<file path="config.mk">
export PLATFORM = asap7
export DESIGN_NAME = serial_bit_source_flat
export DESIGN_NICKNAME = d
export VERILOG_FILES = /design/src/rtl/serial_bit_source_if.sv /design/src/rtl/serial_bit_source.sv /design/src/flat_wrapper.sv
export SDC_FILE = /design/constraint.sdc
export NUM_CORES = 1
export LEC_CHECK = 0
export BUFFER_PORTS_ARGS = -buffer_cell BUFx2_ASAP7_75t_R
export CORE_MARGIN = 3
export CORE_UTILIZATION = 45
export CORNER = TC
export CTS_CLUSTER_SIZE = 16
export DETAILED_ROUTE_END_ITERATION = 8
export PLACE_DENSITY = 0.74
export SLEW_MARGIN = 20
export SYNTH_ARGS = -nofsm -noshare
export SYNTH_HDL_FRONTEND = slang
export SYNTH_SLANG_ARGS = --single-unit
export TNS_END_PERCENT = 30
</file>
<file path="constraint.sdc">
# times in ps, capacitances in fF
create_clock -name clock -period 256 [get_ports clock]
set_input_delay 12.8 -clock clock [delete_from_list [all_inputs] [get_ports clock]]
set_output_delay 12.8 -clock clock [all_outputs]
set_load 2 [all_outputs]
</file>
<file path="src/rtl/serial_bit_source_if.sv">
// Word-in / bit-out handshake bundle for serial_bit_source.
// The producer drives din_valid/din; the serializer answers with din_ready and the serial stream.
interface serial_bit_source_if #(
  parameter int WIDTH = 8
);
  logic             din_valid;
  logic [WIDTH-1:0] din;
  logic             din_ready;
  logic             a;
  logic             a_valid;
  logic             last;

  modport master (
    output din_valid, din,
    input  din_ready, a, a_valid, last
  );

  modport slave (
    input  din_valid, din,
    output din_ready, a, a_valid, last
  );
endinterface

</file>
<file path="src/rtl/serial_bit_source.sv">
// Serializes handshaked parallel words onto the single-bit detector input 'a',
// with a configurable idle gap between words and a_valid/last qualifiers.
module serial_bit_source #(
  parameter int WIDTH     = 8,
  parameter int GAP       = 2,
  parameter bit IDLE_BIT  = 1'b0,
  parameter bit MSB_FIRST = 1'b1
) (
  input  logic                  clock,
  input  logic                  reset,
  serial_bit_source_if.slave    bus
);

  localparam int CW = $clog2(WIDTH);
  localparam int GW = (GAP < 2) ? 1 : $clog2(GAP + 1);
  localparam logic [CW-1:0] LAST_IDX = CW'(WIDTH - 1);
  localparam logic [GW-1:0] GAP_LAST = GW'(GAP);

  typedef enum logic [1:0] {ST_IDLE, ST_SHIFT, ST_GAP} state_t;

  state_t           state;
  logic [WIDTH-1:0] shreg;
  logic [CW-1:0]    bit_cnt;
  logic [GW-1:0]    gap_cnt;
  logic             a_q;
  logic             a_valid_q;
  logic             last_q;
  logic             din_ready_q;

  logic             accept;
  logic [CW-1:0]    next_cnt;

  // shreg holds only the bits not yet driven on 'a'; the head bit goes out at load time.
  function automatic logic head_bit(input logic [WIDTH-1:0] w);
    return MSB_FIRST ? w[WIDTH-1] : w[0];
  endfunction

  function automatic logic [WIDTH-1:0] drop_head(input logic [WIDTH-1:0] w);
    return MSB_FIRST ? (w << 1) : (w >> 1);
  endfunction

  assign accept   = bus.din_valid && din_ready_q;
  assign next_cnt = bit_cnt + 1'b1;

  // NOTE: all state updates use non-blocking assignments so every register
  // samples pre-edge values, independent of statement order in this block.
  always_ff @(posedge clock or negedge reset) begin
    if (!reset) begin
      state       <= ST_IDLE;
      shreg       <= '0;
      bit_cnt     <= '0;
      gap_cnt     <= '0;
      a_q         <= IDLE_BIT;
      a_valid_q   <= 1'b0;
      last_q      <= 1'b0;
      din_ready_q <= 1'b0;
    end else begin
      case (state)
        ST_IDLE: begin
          if (accept) begin
            state       <= ST_SHIFT;
            shreg       <= drop_head(bus.din);
            bit_cnt     <= '0;
            a_q         <= head_bit(bus.din);
            a_valid_q   <= 1'b1;
            last_q      <= 1'b0;
            din_ready_q <= 1'b0;
          end else begin
            a_q         <= IDLE_BIT;
            a_valid_q   <= 1'b0;
            last_q      <= 1'b0;
            din_ready_q <= 1'b1;
          end
        end

        ST_SHIFT: begin
          if (bit_cnt == LAST_IDX) begin
            if (accept) begin
              // Only reachable with GAP==0: chain the next word with no bubble.
              shreg       <= drop_head(bus.din);
              bit_cnt     <= '0;
              a_q         <= head_bit(bus.din);
              a_valid_q   <= 1'b1;
              last_q      <= 1'b0;
              din_ready_q <= 1'b0;
            end else if (GAP == 0) begin
              state       <= ST_IDLE;
              bit_cnt     <= '0;
              a_q         <= IDLE_BIT;
              a_valid_q   <= 1'b0;
              last_q      <= 1'b0;
              din_ready_q <= 1'b1;
            end else begin
              state       <= ST_GAP;
              bit_cnt     <= '0;
              gap_cnt     <= GW'(1);
              a_q         <= IDLE_BIT;
              a_valid_q   <= 1'b0;
              last_q      <= 1'b0;
              din_ready_q <= 1'b0;
            end
          end else begin
            shreg       <= drop_head(shreg);
            bit_cnt     <= next_cnt;
            a_q         <= head_bit(shreg);
            last_q      <= (next_cnt == LAST_IDX);
            din_ready_q <= (GAP == 0) && (next_cnt == LAST_IDX);
          end
        end

        ST_GAP: begin
          if (gap_cnt == GAP_LAST) begin
            state       <= ST_IDLE;
            gap_cnt     <= '0;
            din_ready_q <= 1'b1;
          end else begin
            gap_cnt     <= gap_cnt + 1'b1;
          end
        end

        default: begin
          state       <= ST_IDLE;
          a_q         <= IDLE_BIT;
          a_valid_q   <= 1'b0;
          last_q      <= 1'b0;
          din_ready_q <= 1'b0;
        end
      endcase
    end
  end

  assign bus.a         = a_q;
  assign bus.a_valid   = a_valid_q;
  assign bus.last      = last_q;
  assign bus.din_ready = din_ready_q;

endmodule

</file>
<file path="src/flat_wrapper.sv">
// flat-port wrapper written by rule: the top's interface ports become plain ports
module serial_bit_source_flat 
#(
  parameter int WIDTH     = 8,
  parameter int GAP       = 2,
  parameter bit IDLE_BIT  = 1'b0,
  parameter bit MSB_FIRST = 1'b1
)
  (clock, reset, bus_din_valid, bus_din, bus_din_ready, bus_a, bus_a_valid, bus_last);
  serial_bit_source_if #(.WIDTH(WIDTH)) bus_i ();
  input  logic clock;
  input  logic reset;
  input wire logic [$bits(bus_i.din_valid)-1:0] bus_din_valid;
  input wire logic [$bits(bus_i.din)-1:0] bus_din;
  output wire logic [$bits(bus_i.din_ready)-1:0] bus_din_ready;
  output wire logic [$bits(bus_i.a)-1:0] bus_a;
  output wire logic [$bits(bus_i.a_valid)-1:0] bus_a_valid;
  output wire logic [$bits(bus_i.last)-1:0] bus_last;
  assign bus_i.din_valid = bus_din_valid;
  assign bus_i.din = bus_din;
  assign bus_din_ready = bus_i.din_ready;
  assign bus_a = bus_i.a;
  assign bus_a_valid = bus_i.a_valid;
  assign bus_last = bus_i.last;
  serial_bit_source #(.WIDTH(WIDTH), .GAP(GAP), .IDLE_BIT(IDLE_BIT), .MSB_FIRST(MSB_FIRST)) u_core (.clock(clock), .reset(reset), .bus(bus_i));
endmodule
</file>
# Yosys cells after proc, flatten, opt, wreduce, memory -nomap -nowiden
# Index checks and enable logic that the tools add are counted.
# classes
n_shift	0
n_reduce_logical	8
add_sub_neg	2
n_lt_le_gt_ge	0
bitwise	1
eq_ne	9
n_div	0
n_mul	0
muxes	26
# ops
operator	n
two-way mux 8 bit	2
one-hot mux 8 bit (2 select lines)	1
two-way mux 2 bit	7
two-way mux 1 bit	7
equality test 3 bit (second input constant)	2
two-way mux 3 bit	2
!= test 2 x 1 -> 1 bit (second input constant)	3
one-hot mux 1 bit (3 select lines)	2
one-hot mux 2 bit (3 select lines)	1
one-hot mux 3 bit (2 select lines)	1
equality test 2 bit (second input constant)	2
one-hot mux 1 bit (2 select lines)	2
one-hot mux 2 bit (2 select lines)	1
AND reduction 2 bit	2
AND reduction 4 bit	1
nonzero test 2 bit	2
adder 3 x 1 -> 3 bit (second input constant)	1
AND reduction 3 bit	1
adder 2 x 1 -> 2 bit (second input constant)	1
equality test 2 x 1 -> 1 bit (second input constant)	1
logical NOT 2 bit	1
!= test 2 bit (second input constant)	1
logical AND 1 bit	1
NOT 1 bit	1
# word_totals
inputBits	11
latch_bits	0
ramBits	0
register_bits	19
rom_bits	0
n_memories	0

# Longest topological paths before layout
# Gate-level depths: netlist (run 1).
# depth
word_depth	4
ltp_mapped	7
depth_no_buf	4

# Least setup slack after synthesis (run 1)
# OpenSTA, ideal clock, no wires.
# synth_path
kind	reg-to-reg
start	register u_core.bit_cnt[1]
end	register u_core.shreg[0]
stages_incl_launch_ff	7
required_ps	235.0
arrival_time_ps	212.5
path_slack_ps	22.4
n_path_buf	2
cell_sequence	DFFASRHQNx1 -> OR3x2 -> AND3x1 -> BUFx6f -> OR2x2 -> BUFx6f -> NOR2x2
# synth_via
elab_chain_len	3
# synth_lines
element	line	source
start, declared	serial_bit_source.sv:23	logic [CW-1:0] bit_cnt;
start signal, assigned	serial_bit_source.sv:104	bit_cnt <= next_cnt;
equality test 3 bit	serial_bit_source.sv:77	if (bit_cnt == LAST_IDX) begin
two-way mux 8 bit	serial_bit_source.sv:77	
one-hot mux 8 bit (2 select lines)	serial_bit_source.sv:58	case (state)
end signal, assigned	serial_bit_source.sv:62	shreg <= drop_head(bus.din);
end signal, assigned	serial_bit_source.sv:80	shreg <= drop_head(bus.din);
end signal, assigned	serial_bit_source.sv:103	shreg <= drop_head(shreg);
end, declared	serial_bit_source.sv:22	logic [WIDTH-1:0] shreg;
# Every way passes these cells.
# A chain may end at the register's enable or synchronous reset.

# Worst setup path in the final report (run 1)
# layout_path
start	register u_core.bit_cnt[1]
end	register u_core.gap_cnt[0]
# layout_via
elab_chain_len	3
# layout_lines
element	line	source
equality test 3 bit	serial_bit_source.sv:77	
!= test 2 x 1 -> 1 bit (no source line)	n/a	
AND reduction 3 bit (no source line)	n/a	
end signal, assigned	serial_bit_source.sv:117	gap_cnt <= gap_cnt + 1'b1;
end, declared	serial_bit_source.sv:24	logic [GW-1:0] gap_cnt;
# Every way passes these cells.

==> results of run 1 <==
[where the power goes]
part           internal, mW  leakage (nW)  switching [mW]
Combinational         0.117          7.76           0.132
Clock                0.0160         0.273          0.0269
Sequential            0.140          3.24          0.0267
[worst reg2reg max path: stages, from the launching register on]
cell	delay [ps]
DFFASRHQNx1	65
OR3x2	45
NAND3x1	49
OAI21x1	29
AOI22x1	19
[cell usage after synthesis, types with 2 or more instances]
cell         number
AOI21x1           7
OR4x1             8
OR2x2             2
AND2x2            2
BUFx3             2
BUFx2             3
NAND2x1           4
OR3x1             2
DFFASRHQNx1      19
AOI22x1           2
AO21x1            5
INVx1            17
OA21x2            4
OAI21x1           3
OA211x2          10
BUFx6f            3
AND3x1            3
NOR2x1            2
[flip-flops by register name (all words and copies together), names as in the netlist]
signal                flops
u_core.bit_cnt            3
u_core.bus.din_ready      1
u_core.bus.a              1
u_core.shreg              8
u_core.bus.a_valid        1
u_core.bus.last           1
u_core.gap_cnt            2
u_core.state              2
[routing by layer]
layer	routed length (um)	part of all wire	vias to the layer above
M5	14	0.048	0
M6	0	0	0
M2	104	0.36	587
M7	0	0	-
M4	31	0.11	10
M3	138	0.48	43
M1	-	-	412
[kinds of logic after synthesis]
family          after synthesis
flops                        19
compound gates               32
simple gates                 27
buf+inv                      26
other cells                   1
[worst paths after layout]
kind | to | slack (ps) | cells after the start
min | u_core.bus.last | 0.6 | 3
min in group clock | u_core.shreg[5] | 13 | 5
min reg2reg | u_core.shreg[3] | 52 | 1
max reg2reg | u_core.gap_cnt[0] | 31 | 4
max in group asynchronous | u_core.shreg[2] | 229 | 3
max | u_core.gap_cnt[0] | 31 | 4
[cell type report]
cell class | count | share of cell area
Tie cell | 19 | 0.0454
Tap cell | 40 | 0.0637
Inverter | 18 | 0.0438
Timing Repair Buffer | 23 | 0.0972
Multi-Input combinational cell | 59 | 0.340
Sequential cell | 19 | 0.394
Clock buffer | 4 | 0.0159
==> flow_metrics.env, run 1 <==
export IMPL_outcome="finished, final reports clean"
export IMPL_grt_max_degree=20
export IMPL_fill_cells=177
export IMPL_cp_cell_sequence="OR3x2, NAND3x1, OAI21x1, AOI22x1"
export IMPL_rr_startpoint="u_core.bit_cnt[1]"
export IMPL_crit_path_start_kind="register"
export IMPL_num_vias=1052
export IMPL_maxSlewViolCount=0
export IMPL_peakVddDrop_v=0.0135
export IMPL_drc=0
export IMPL_async_reset_ff_frac=1.00
export IMPL_leakagePower_nw=11.3
export IMPL_syn_to_final_growth_pct=21.1
export IMPL_antennaDiodeCount=0
export IMPL_whs_ps=0.585
export IMPL_synthXorXnorAreaFrac=0
export IMPL_stdcell_area_um2=18.3
export IMPL_drive_above_1_share=0.345
export IMPL_ys_warn_count=1
export IMPL_grt_pass1_vias=1040
export IMPL_finalHoldViolCount=0
export IMPL_p_total_mw=0.459
export IMPL_cp_num_buf_inv=0
export IMPL_cts_resized=0
export IMPL_skew_ps=4.05
export IMPL_fin_crit_sh=0.877
export IMPL_gp_congestion=0.443
export IMPL_initial_core_util=0.489
export IMPL_io_buffers=14
export IMPL_setup_ws_ps=31.4
export IMPL_m3_usage=0.0498
export IMPL_final_cell_mix="BUFx2 (20), DFFASRHQNx1 (19), TIEHIx1 (19), INVx1 (17), OA211x2 (10)"
export IMPL_setup_viol=0
export IMPL_gr_total_overflow=0
export IMPL_p_per_area_nw_per_um2=25100
export IMPL_dpl_instance_area_um2=17.9
export IMPL_crit_slowest_cell="DFFASRHQNx1"
export IMPL_dr_first_iter_drc_count=12
export IMPL_m2_usage=0.0501
export IMPL_fin_crit_ps=225
export IMPL_critPathMaxStageDelay_ps=65
export IMPL_drtAntennaViolNets=0
export IMPL_clk_path_buf_depth=2
export IMPL_fin_nets=154
export IMPL_ff_latch_area_um2=7.20
export IMPL_hold_buffers=2
export IMPL_multi_input_area_um2=6.23
export IMPL_endpoint_kind="register"
export IMPL_fp_dieW_um=11.8
export IMPL_core_area_um2=30.9
export IMPL_worst_pin_slew_ps=85.5
export IMPL_die_height_um=11.8
export IMPL_clkLatencyLatePin_ps=46
export IMPL_cts_inserted_buffers=3
export IMPL_grt_use_total=0.0261
export IMPL_synth_comb_area_leader="compound AO/OA/AOI/OAI gates"
export IMPL_hpwl_um=229
export IMPL_grt_most_used_layer="M2"
export IMPL_clock_root_buffer="BUFx2"
export IMPL_seq_area_frac_synth=0.477
export IMPL_synthTopCellsByArea="DFFASRHQNx1 (48%), OA211x2 (7.7%), AOI21x1 (5.4%)"
export IMPL_layout_commonest_cell="BUFx2"
export IMPL_path_delay_family="simple AND/OR/NAND/NOR gates"
export IMPL_tritoncts="built"
export IMPL_cts_setup_buffers=0
export IMPL_totalWireLength_um=289
export IMPL_clk_pin_slew_ps=32
export IMPL_num_rows=20
export IMPL_synthAdderAreaFrac=0
export IMPL_synthDistinctLibCells=25
export IMPL_rsz0062_at_grt="false"
export IMPL_design_portCount=15
export IMPL_clkSinkCount=19
export IMPL_synth_simple_area_share=0.175
export IMPL_utilization=0.592
export IMPL_cp_arrival_ps=252
export IMPL_synth_compound_area_frac=0.237
export IMPL_syn_instance_count=105
export IMPL_critical_path_class="reg -> reg"
export IMPL_yosysTopAreaCellShare=0.477
export IMPL_critPathLaunch="u_core.bit_cnt[1]"
export IMPL_cts_htree_levels=1
export IMPL_ys_flop_type="DFFASRHQNx1"
export IMPL_m4_usage=0.0170
export IMPL_stdcell_count=182
export IMPL_synth_seq_cells=19
export IMPL_firstDrtPassIters=2
export IMPL_slew_limit_headroom=0.733
export IMPL_syn_avg_cell_area_um2=0.144
export IMPL_hp_class="in -> async"
export IMPL_required_ps=284
export IMPL_pre_cts_ws_ps=31.6
export IMPL_max_cap_violations=0
export IMPL_post_synth_instance_area_um2=15.1
export IMPL_place_inst=176
export IMPL_grt_pass1_wl_um=473
export IMPL_die_area_um2=139
export IMPL_tns_ps=0
export IMPL_wl_per_cell_um=1.59
export IMPL_fmax_ghz=4.45
export IMPL_path_max_fanout=11
export IMPL_vias_per_cell=5.78
export IMPL_yosys_area_top_type="DFFASRHQNx1"
Power figures use the tool's default switching activity.
==> run 2: changes to the inputs <==
- REMOVE_ABC_BUFFERS: unset -> 1
==> run 2 against run 1 <==
  * Via count grew 3.6%
  * Maximum frequency decreased by 2.2%
  * Sequential share of layout area is 0.094 points lower
  * Hold slack got worse by 0.41 ps
  * Clock power is 31% higher
  * Sequential power is 4% higher
  * Wire length shrank 1.0%
  * Worst setup slack worse by 5.1 ps
==> flow_metrics.env, run 2 (synthesis gave the netlist of run 1 again) <==
export IMPL_rr_worst_depth=4
export IMPL_gr_total_overflow=0
export IMPL_clk_path_buf_depth=2
export IMPL_crit_slowest_cell="DFFASRHQNx1"
export IMPL_cp_arrival_ps=256
export IMPL_critical_path_class="reg -> reg"
export IMPL_antennaDiodeCount=0
export IMPL_max_cap_violations=0
export IMPL_r2r_end="u_core.bit_cnt[2]"
export IMPL_ff_latch_area_um2=7.20
export IMPL_clock_root_buffer="BUFx2"
export IMPL_syn_to_final_growth_pct=21.4
export IMPL_reg2reg_slack_ps=26
export IMPL_rr_startpoint="u_core.bus.din_ready"
export IMPL_die_area_um2=139
export IMPL_critPathLaunch="u_core.bus.din_ready"
export IMPL_vias_per_cell=6.02
export IMPL_dpl_instance_area_um2=17.8
export IMPL_required_ps=283
export IMPL_totalWireLength_um=286
export IMPL_path_max_fanout=11
export IMPL_cts_setup_buffers=0
export IMPL_largest_reg_flops=8
export IMPL_hpwl_um=219
export IMPL_cp_cell_sequence="INVx1, AND3x2, OR2x2, AOI22x1"
export IMPL_grt_max_degree=20
export IMPL_finalHoldViolCount=0
export IMPL_cts_htree_levels=1
export IMPL_fmax_ghz=4.35
export IMPL_p_comb_frac=0.510
export IMPL_p_seq_frac=0.370
export IMPL_grt_pass1_wl_um=461
export IMPL_maxSlewViolCount=0
export IMPL_hp_class="in -> async"
export IMPL_whs_ps=0.175
export IMPL_p_int_mw=0.283
export IMPL_setup_viol=0
export IMPL_cts_resized=0
export IMPL_tns_ps=0
export IMPL_tritoncts="built"
export IMPL_place_inst=175
export IMPL_leakagePower_nw=11.4
export IMPL_fin_nets=153
export IMPL_worst_pin_slew_ps=84.4
export IMPL_num_vias=1090
export IMPL_slew_limit_headroom=0.736
export IMPL_fill_cells=187
export IMPL_multi_input_area_um2=6.23
export IMPL_drc=0
export IMPL_clkSinkCount=19
export IMPL_fin_crit_ps=230
export IMPL_outcome="finished, final reports clean"
export IMPL_path_delay_family="flip-flops"
export IMPL_wl_m4_um=28
export IMPL_final_cell_mix="BUFx2 (19), DFFASRHQNx1 (19), TIEHIx1 (19), INVx1 (17), OA211x2 (10)"
export IMPL_netSwitchingFraction=0.394
export IMPL_largest_register="u_core.shreg"
export IMPL_power_frac_clock=0.120
export IMPL_crit_path_start_kind="register"
export IMPL_m2_length_um=103
export IMPL_endpoint_kind="register"
export IMPL_wl_per_cell_um=1.58
export IMPL_critPathMaxStageDelay_ps=94
export IMPL_cts_inserted_buffers=3
export IMPL_clk_pin_slew_ps=35
export IMPL_die_height_um=11.8
export IMPL_peakVddDrop_v=0.0123
export IMPL_gp_congestion=0.442
export IMPL_crit_path_end="u_core.bit_cnt[2]"
export IMPL_rsz0062_at_grt="false"
export IMPL_stdcell_area_um2=18.3
export IMPL_drtAntennaViolNets=0
export IMPL_fin_crit_sh=0.897
export IMPL_clkLatencyLatePin_ps=47
export IMPL_fp_dieW_um=11.8
export IMPL_core_area_um2=30.9
export IMPL_skew_ps=5.00
export IMPL_drive_above_1_share=0.340
export IMPL_dr_first_iter_drc_count=21
export IMPL_hold_buffers=2
export IMPL_num_rows=20
export IMPL_stdcell_count=181
export IMPL_cp_num_buf_inv=1
export IMPL_p_per_area_nw_per_um2=25500
export IMPL_dr_wl_m3_um=130
export IMPL_netSwitchingPower_mw=0.184
export IMPL_firstDrtPassIters=2
export IMPL_cp_depth=4
export IMPL_grt_pass1_vias=1006
export IMPL_initial_core_util=0.489
export IMPL_grt_use_total=0.0256
export IMPL_design_portCount=15
export IMPL_utilization=0.593
export IMPL_reg_largest_list="u_core.shreg (8), u_core.bit_cnt (3)"
export IMPL_io_buffers=14
## run 2: cell count changes in the layout (fill, tap and decap cells not counted), sizes merged
cell,change
BUF,-1
## run 2: worst min path at each step
| stage | start | slack, ps | depth (start not counted) | endpoint |
|---|---|---|---|---|
| 6_report | reset | 0.2 | 3 | u_core.shreg[7] |
| 5_1_grt | reset | 1 | 3 | u_core.shreg[7] |
| 4_1_cts | reset | 0.5 | 3 | u_core.shreg[7] |
| 3_5_place_dp | reset | 28 | 1 | u_core.bit_cnt[0] |
| 3_3_place_gp | reset | 28 | 1 | u_core.bit_cnt[0] |
| 2_1_floorplan | reset | -8 | 0 | u_core.bit_cnt[0] |
## run 2: worst min-delay path, cell delays in order
cell	delay, ps
BUFx2	13
BUFx2	16
BUFx2	44
## run 2: final cells by class
| type | count | area share |
|---|---|---|
| inverter | 18 | 0.0437 |
| clock buffer | 4 | 0.0231 |
| timing repair buffer | 22 | 0.0922 |
| tie | 19 | 0.0453 |
| multi-input combinational | 59 | 0.339 |
| tap | 40 | 0.0636 |
| sequential | 19 | 0.393 |
## run 2: power by group through the flow
stage / logic [mW] / registers (mW) / clock network [mW]
2_1_floorplan: 0.177 / 0.183 / 0
4_1_cts: 0.239 / 0.172 / 0.0578
6_report: 0.238 / 0.173 / 0.0563
3_5_place_dp: 0.238 / 0.176 / 0
3_3_place_gp: 0.236 / 0.175 / 0
5_1_grt: 0.252 / 0.175 / 0.0599
## run 2: per-layer routing
metal / vias to the layer above / track usage / part of all wire
M6: 0 / 0 / 0
M3: 55 / 0.0456 / 0.45
M4: 13 / 0.0113 / 0.098
M2: 612 / 0.0543 / 0.36
M1: 410 / - / -
M7: - / 0 / 0
M5: 0 / 0.0152 / 0.080
## run 2: through the flow
step                      power (mW)  setup slack [ps]
after detailed placement       0.414              28.8
after CTS                      0.470              29.7
after floorplan                0.360              16.4
after global placement         0.411              33.4
after global routing           0.487              21.7
final                          0.467              26.4
==> run 3: changes to the inputs <==
- CORE_MARGIN: 3 -> 2.5
==> run 3 against run 2 <==
  * The run now ends with hold timing unresolved
  * Sequential share of layout area stayed put
  * Count of clock-buffer cells in the layout stayed put
  * Maximum frequency hardly changed
  * Core utilization stayed put
  * First-iteration DRC count is 48% lower
  * Global-route usage is 0.39 points higher
  * Combinational power hardly changed
  * Via count is 1.7% lower
  * Non-clock buffer count stayed put
  * Power is 0.11% lower
==> flow_metrics.env, run 3 (synthesis gave the netlist of run 1 again) <==
export IMPL_path_delay_family="flip-flops"
export IMPL_num_vias=1071
export IMPL_m2_length_um=101
export IMPL_dr_wl_m3_um=131
export IMPL_whs_ps=-0.0768
export IMPL_core_area_um2=30.9
export IMPL_drc=0
export IMPL_setup_viol=0
export IMPL_clk_pin_slew_ps=35
export IMPL_cp_cell_sequence="INVx1, AND3x2, OR2x2, AOI22x1"
export IMPL_largest_reg_flops=8
export IMPL_finalHoldViolCount=1
export IMPL_worst_pin_slew_ps=85.9
export IMPL_utilization=0.593
export IMPL_fp_dieW_um=10.8
export IMPL_num_rows=20
export IMPL_fin_nets=153
export IMPL_reg_largest_list="u_core.shreg (8), u_core.bit_cnt (3)"
export IMPL_clkLatencyLatePin_ps=47
export IMPL_grt_max_degree=20
export IMPL_cp_num_buf_inv=1
export IMPL_firstDrtPassIters=2
export IMPL_peakVddDrop_v=0.0129
export IMPL_cts_inserted_buffers=3
export IMPL_fin_crit_sh=0.896
export IMPL_setup_ws_ps=26.5
export IMPL_required_ps=283
export IMPL_gp_congestion=0.447
export IMPL_pre_cts_ws_ps=28.6
export IMPL_outcome="finished, violations left"
export IMPL_die_height_um=10.8
export IMPL_crit_path_start_kind="register"
export IMPL_stdcell_count=181
export IMPL_cts_htree_levels=1
export IMPL_final_cell_mix="BUFx2 (19), DFFASRHQNx1 (19), TIEHIx1 (19), INVx1 (17), OA211x2 (10)"
export IMPL_skew_ps=4.76
export IMPL_design_portCount=15
export IMPL_initial_core_util=0.489
export IMPL_slew_limit_headroom=0.732
export IMPL_maxSlewViolCount=0
export IMPL_clock_root_buffer="BUFx2"
export IMPL_fill_cells=179
export IMPL_critical_path_class="reg -> reg"
export IMPL_wl_per_cell_um=1.51
export IMPL_tritoncts="built"
export IMPL_gr_total_overflow=0
export IMPL_cp_arrival_ps=256
export IMPL_antennaDiodeCount=0
export IMPL_clk_path_buf_depth=2
export IMPL_totalWireLength_um=274
export IMPL_fmax_ghz=4.36
export IMPL_fin_crit_ps=229
export IMPL_place_inst=175
export IMPL_drtAntennaViolNets=0
export IMPL_crit_slowest_cell="DFFASRHQNx1"
export IMPL_leakagePower_nw=11.4
export IMPL_clkSinkCount=19
export IMPL_critPathMaxStageDelay_ps=94
export IMPL_drive_above_1_share=0.340
export IMPL_rsz0062_at_grt="false"
export IMPL_syn_to_final_growth_pct=21.4
export IMPL_endpoint_kind="register"
export IMPL_grt_pass1_vias=954
export IMPL_hp_class="in -> async"
export IMPL_grt_pass1_wl_um=434
export IMPL_wl_m4_um=26
export IMPL_tns_ps=0
export IMPL_largest_register="u_core.shreg"
export IMPL_dr_first_iter_drc_count=11
export IMPL_io_buffers=14
export IMPL_path_max_fanout=11
export IMPL_grt_use_total=0.0295
export IMPL_p_per_area_nw_per_um2=25400
export IMPL_die_area_um2=116
export IMPL_hpwl_um=212
export IMPL_vias_per_cell=5.92
export IMPL_max_cap_violations=0
export IMPL_violations="hold timing"
-- run 3: timing repair --
action | CTS | global route
hold endpoints to repair | 19 | 0
setup buffers | 0 | 0
resized for setup | 0 | 0
hold buffers | 2 | 0
-- run 3: final timing paths --
| kind | start | to | slack, ps | depth (start not counted) |
|---|---|---|---|---|
| min in group clock | bus_din[3] | u_core.shreg[4] | 11 | 5 |
| worst min-delay path | reset | u_core.shreg[7] | -0.08 | 3 |
| worst max-delay path | u_core.bus.din_ready | u_core.bit_cnt[2] | 27 | 4 |
| worst min register to register | u_core.shreg[2] | u_core.shreg[3] | 54 | 1 |
| max in group asynchronous | reset | u_core.gap_cnt[1] | 230 | 3 |
| worst max register to register | u_core.bus.din_ready | u_core.bit_cnt[2] | 27 | 4 |
-- run 3: metrics by stage --
| stage | power, mW | area [um2] |
|---|---|---|
| after floorplan | 0.360 | 15.1 |
| after global placement | 0.411 | 17.8 |
| after detailed placement | 0.415 | 17.8 |
| after CTS | 0.470 | 18.3 |
| after global routing | 0.486 | 18.3 |
| final | 0.467 | 18.3 |
-- run 3: layer usage --
metal | track usage | share of wire
M2 | 0.0654 | 0.37
M5 | 0.0130 | 0.055
M3 | 0.0545 | 0.48
M6 | 0 | 0
M4 | 0.0117 | 0.095
M7 | 0 | 0
-- run 3: power by group --
part           internal, mW  switching (mW)  total, mW
clock                0.0284          0.0278     0.0562
combinational         0.115           0.123      0.238
sequential            0.140          0.0327      0.173
total                 0.283           0.184      0.467
-- run 3: area by class of cell --
class,count,area (um2),share of cell area
Sequential cell,19,7.20,0.393
Multi-Input combinational cell,59,6.23,0.339
Timing Repair Buffer,22,1.69,0.0922
Tap cell,40,1.17,0.0636
Tie cell,19,0.831,0.0453
Inverter,18,0.802,0.0437
Clock buffer,4,0.423,0.0231
-- run 3: worst register-to-register path, stage delays in order, from the launching register on --
cell and delay, ps:
DFFASRHQNx1 94, INVx1 28, AND3x2 36, OR2x2 37, AOI22x1 15
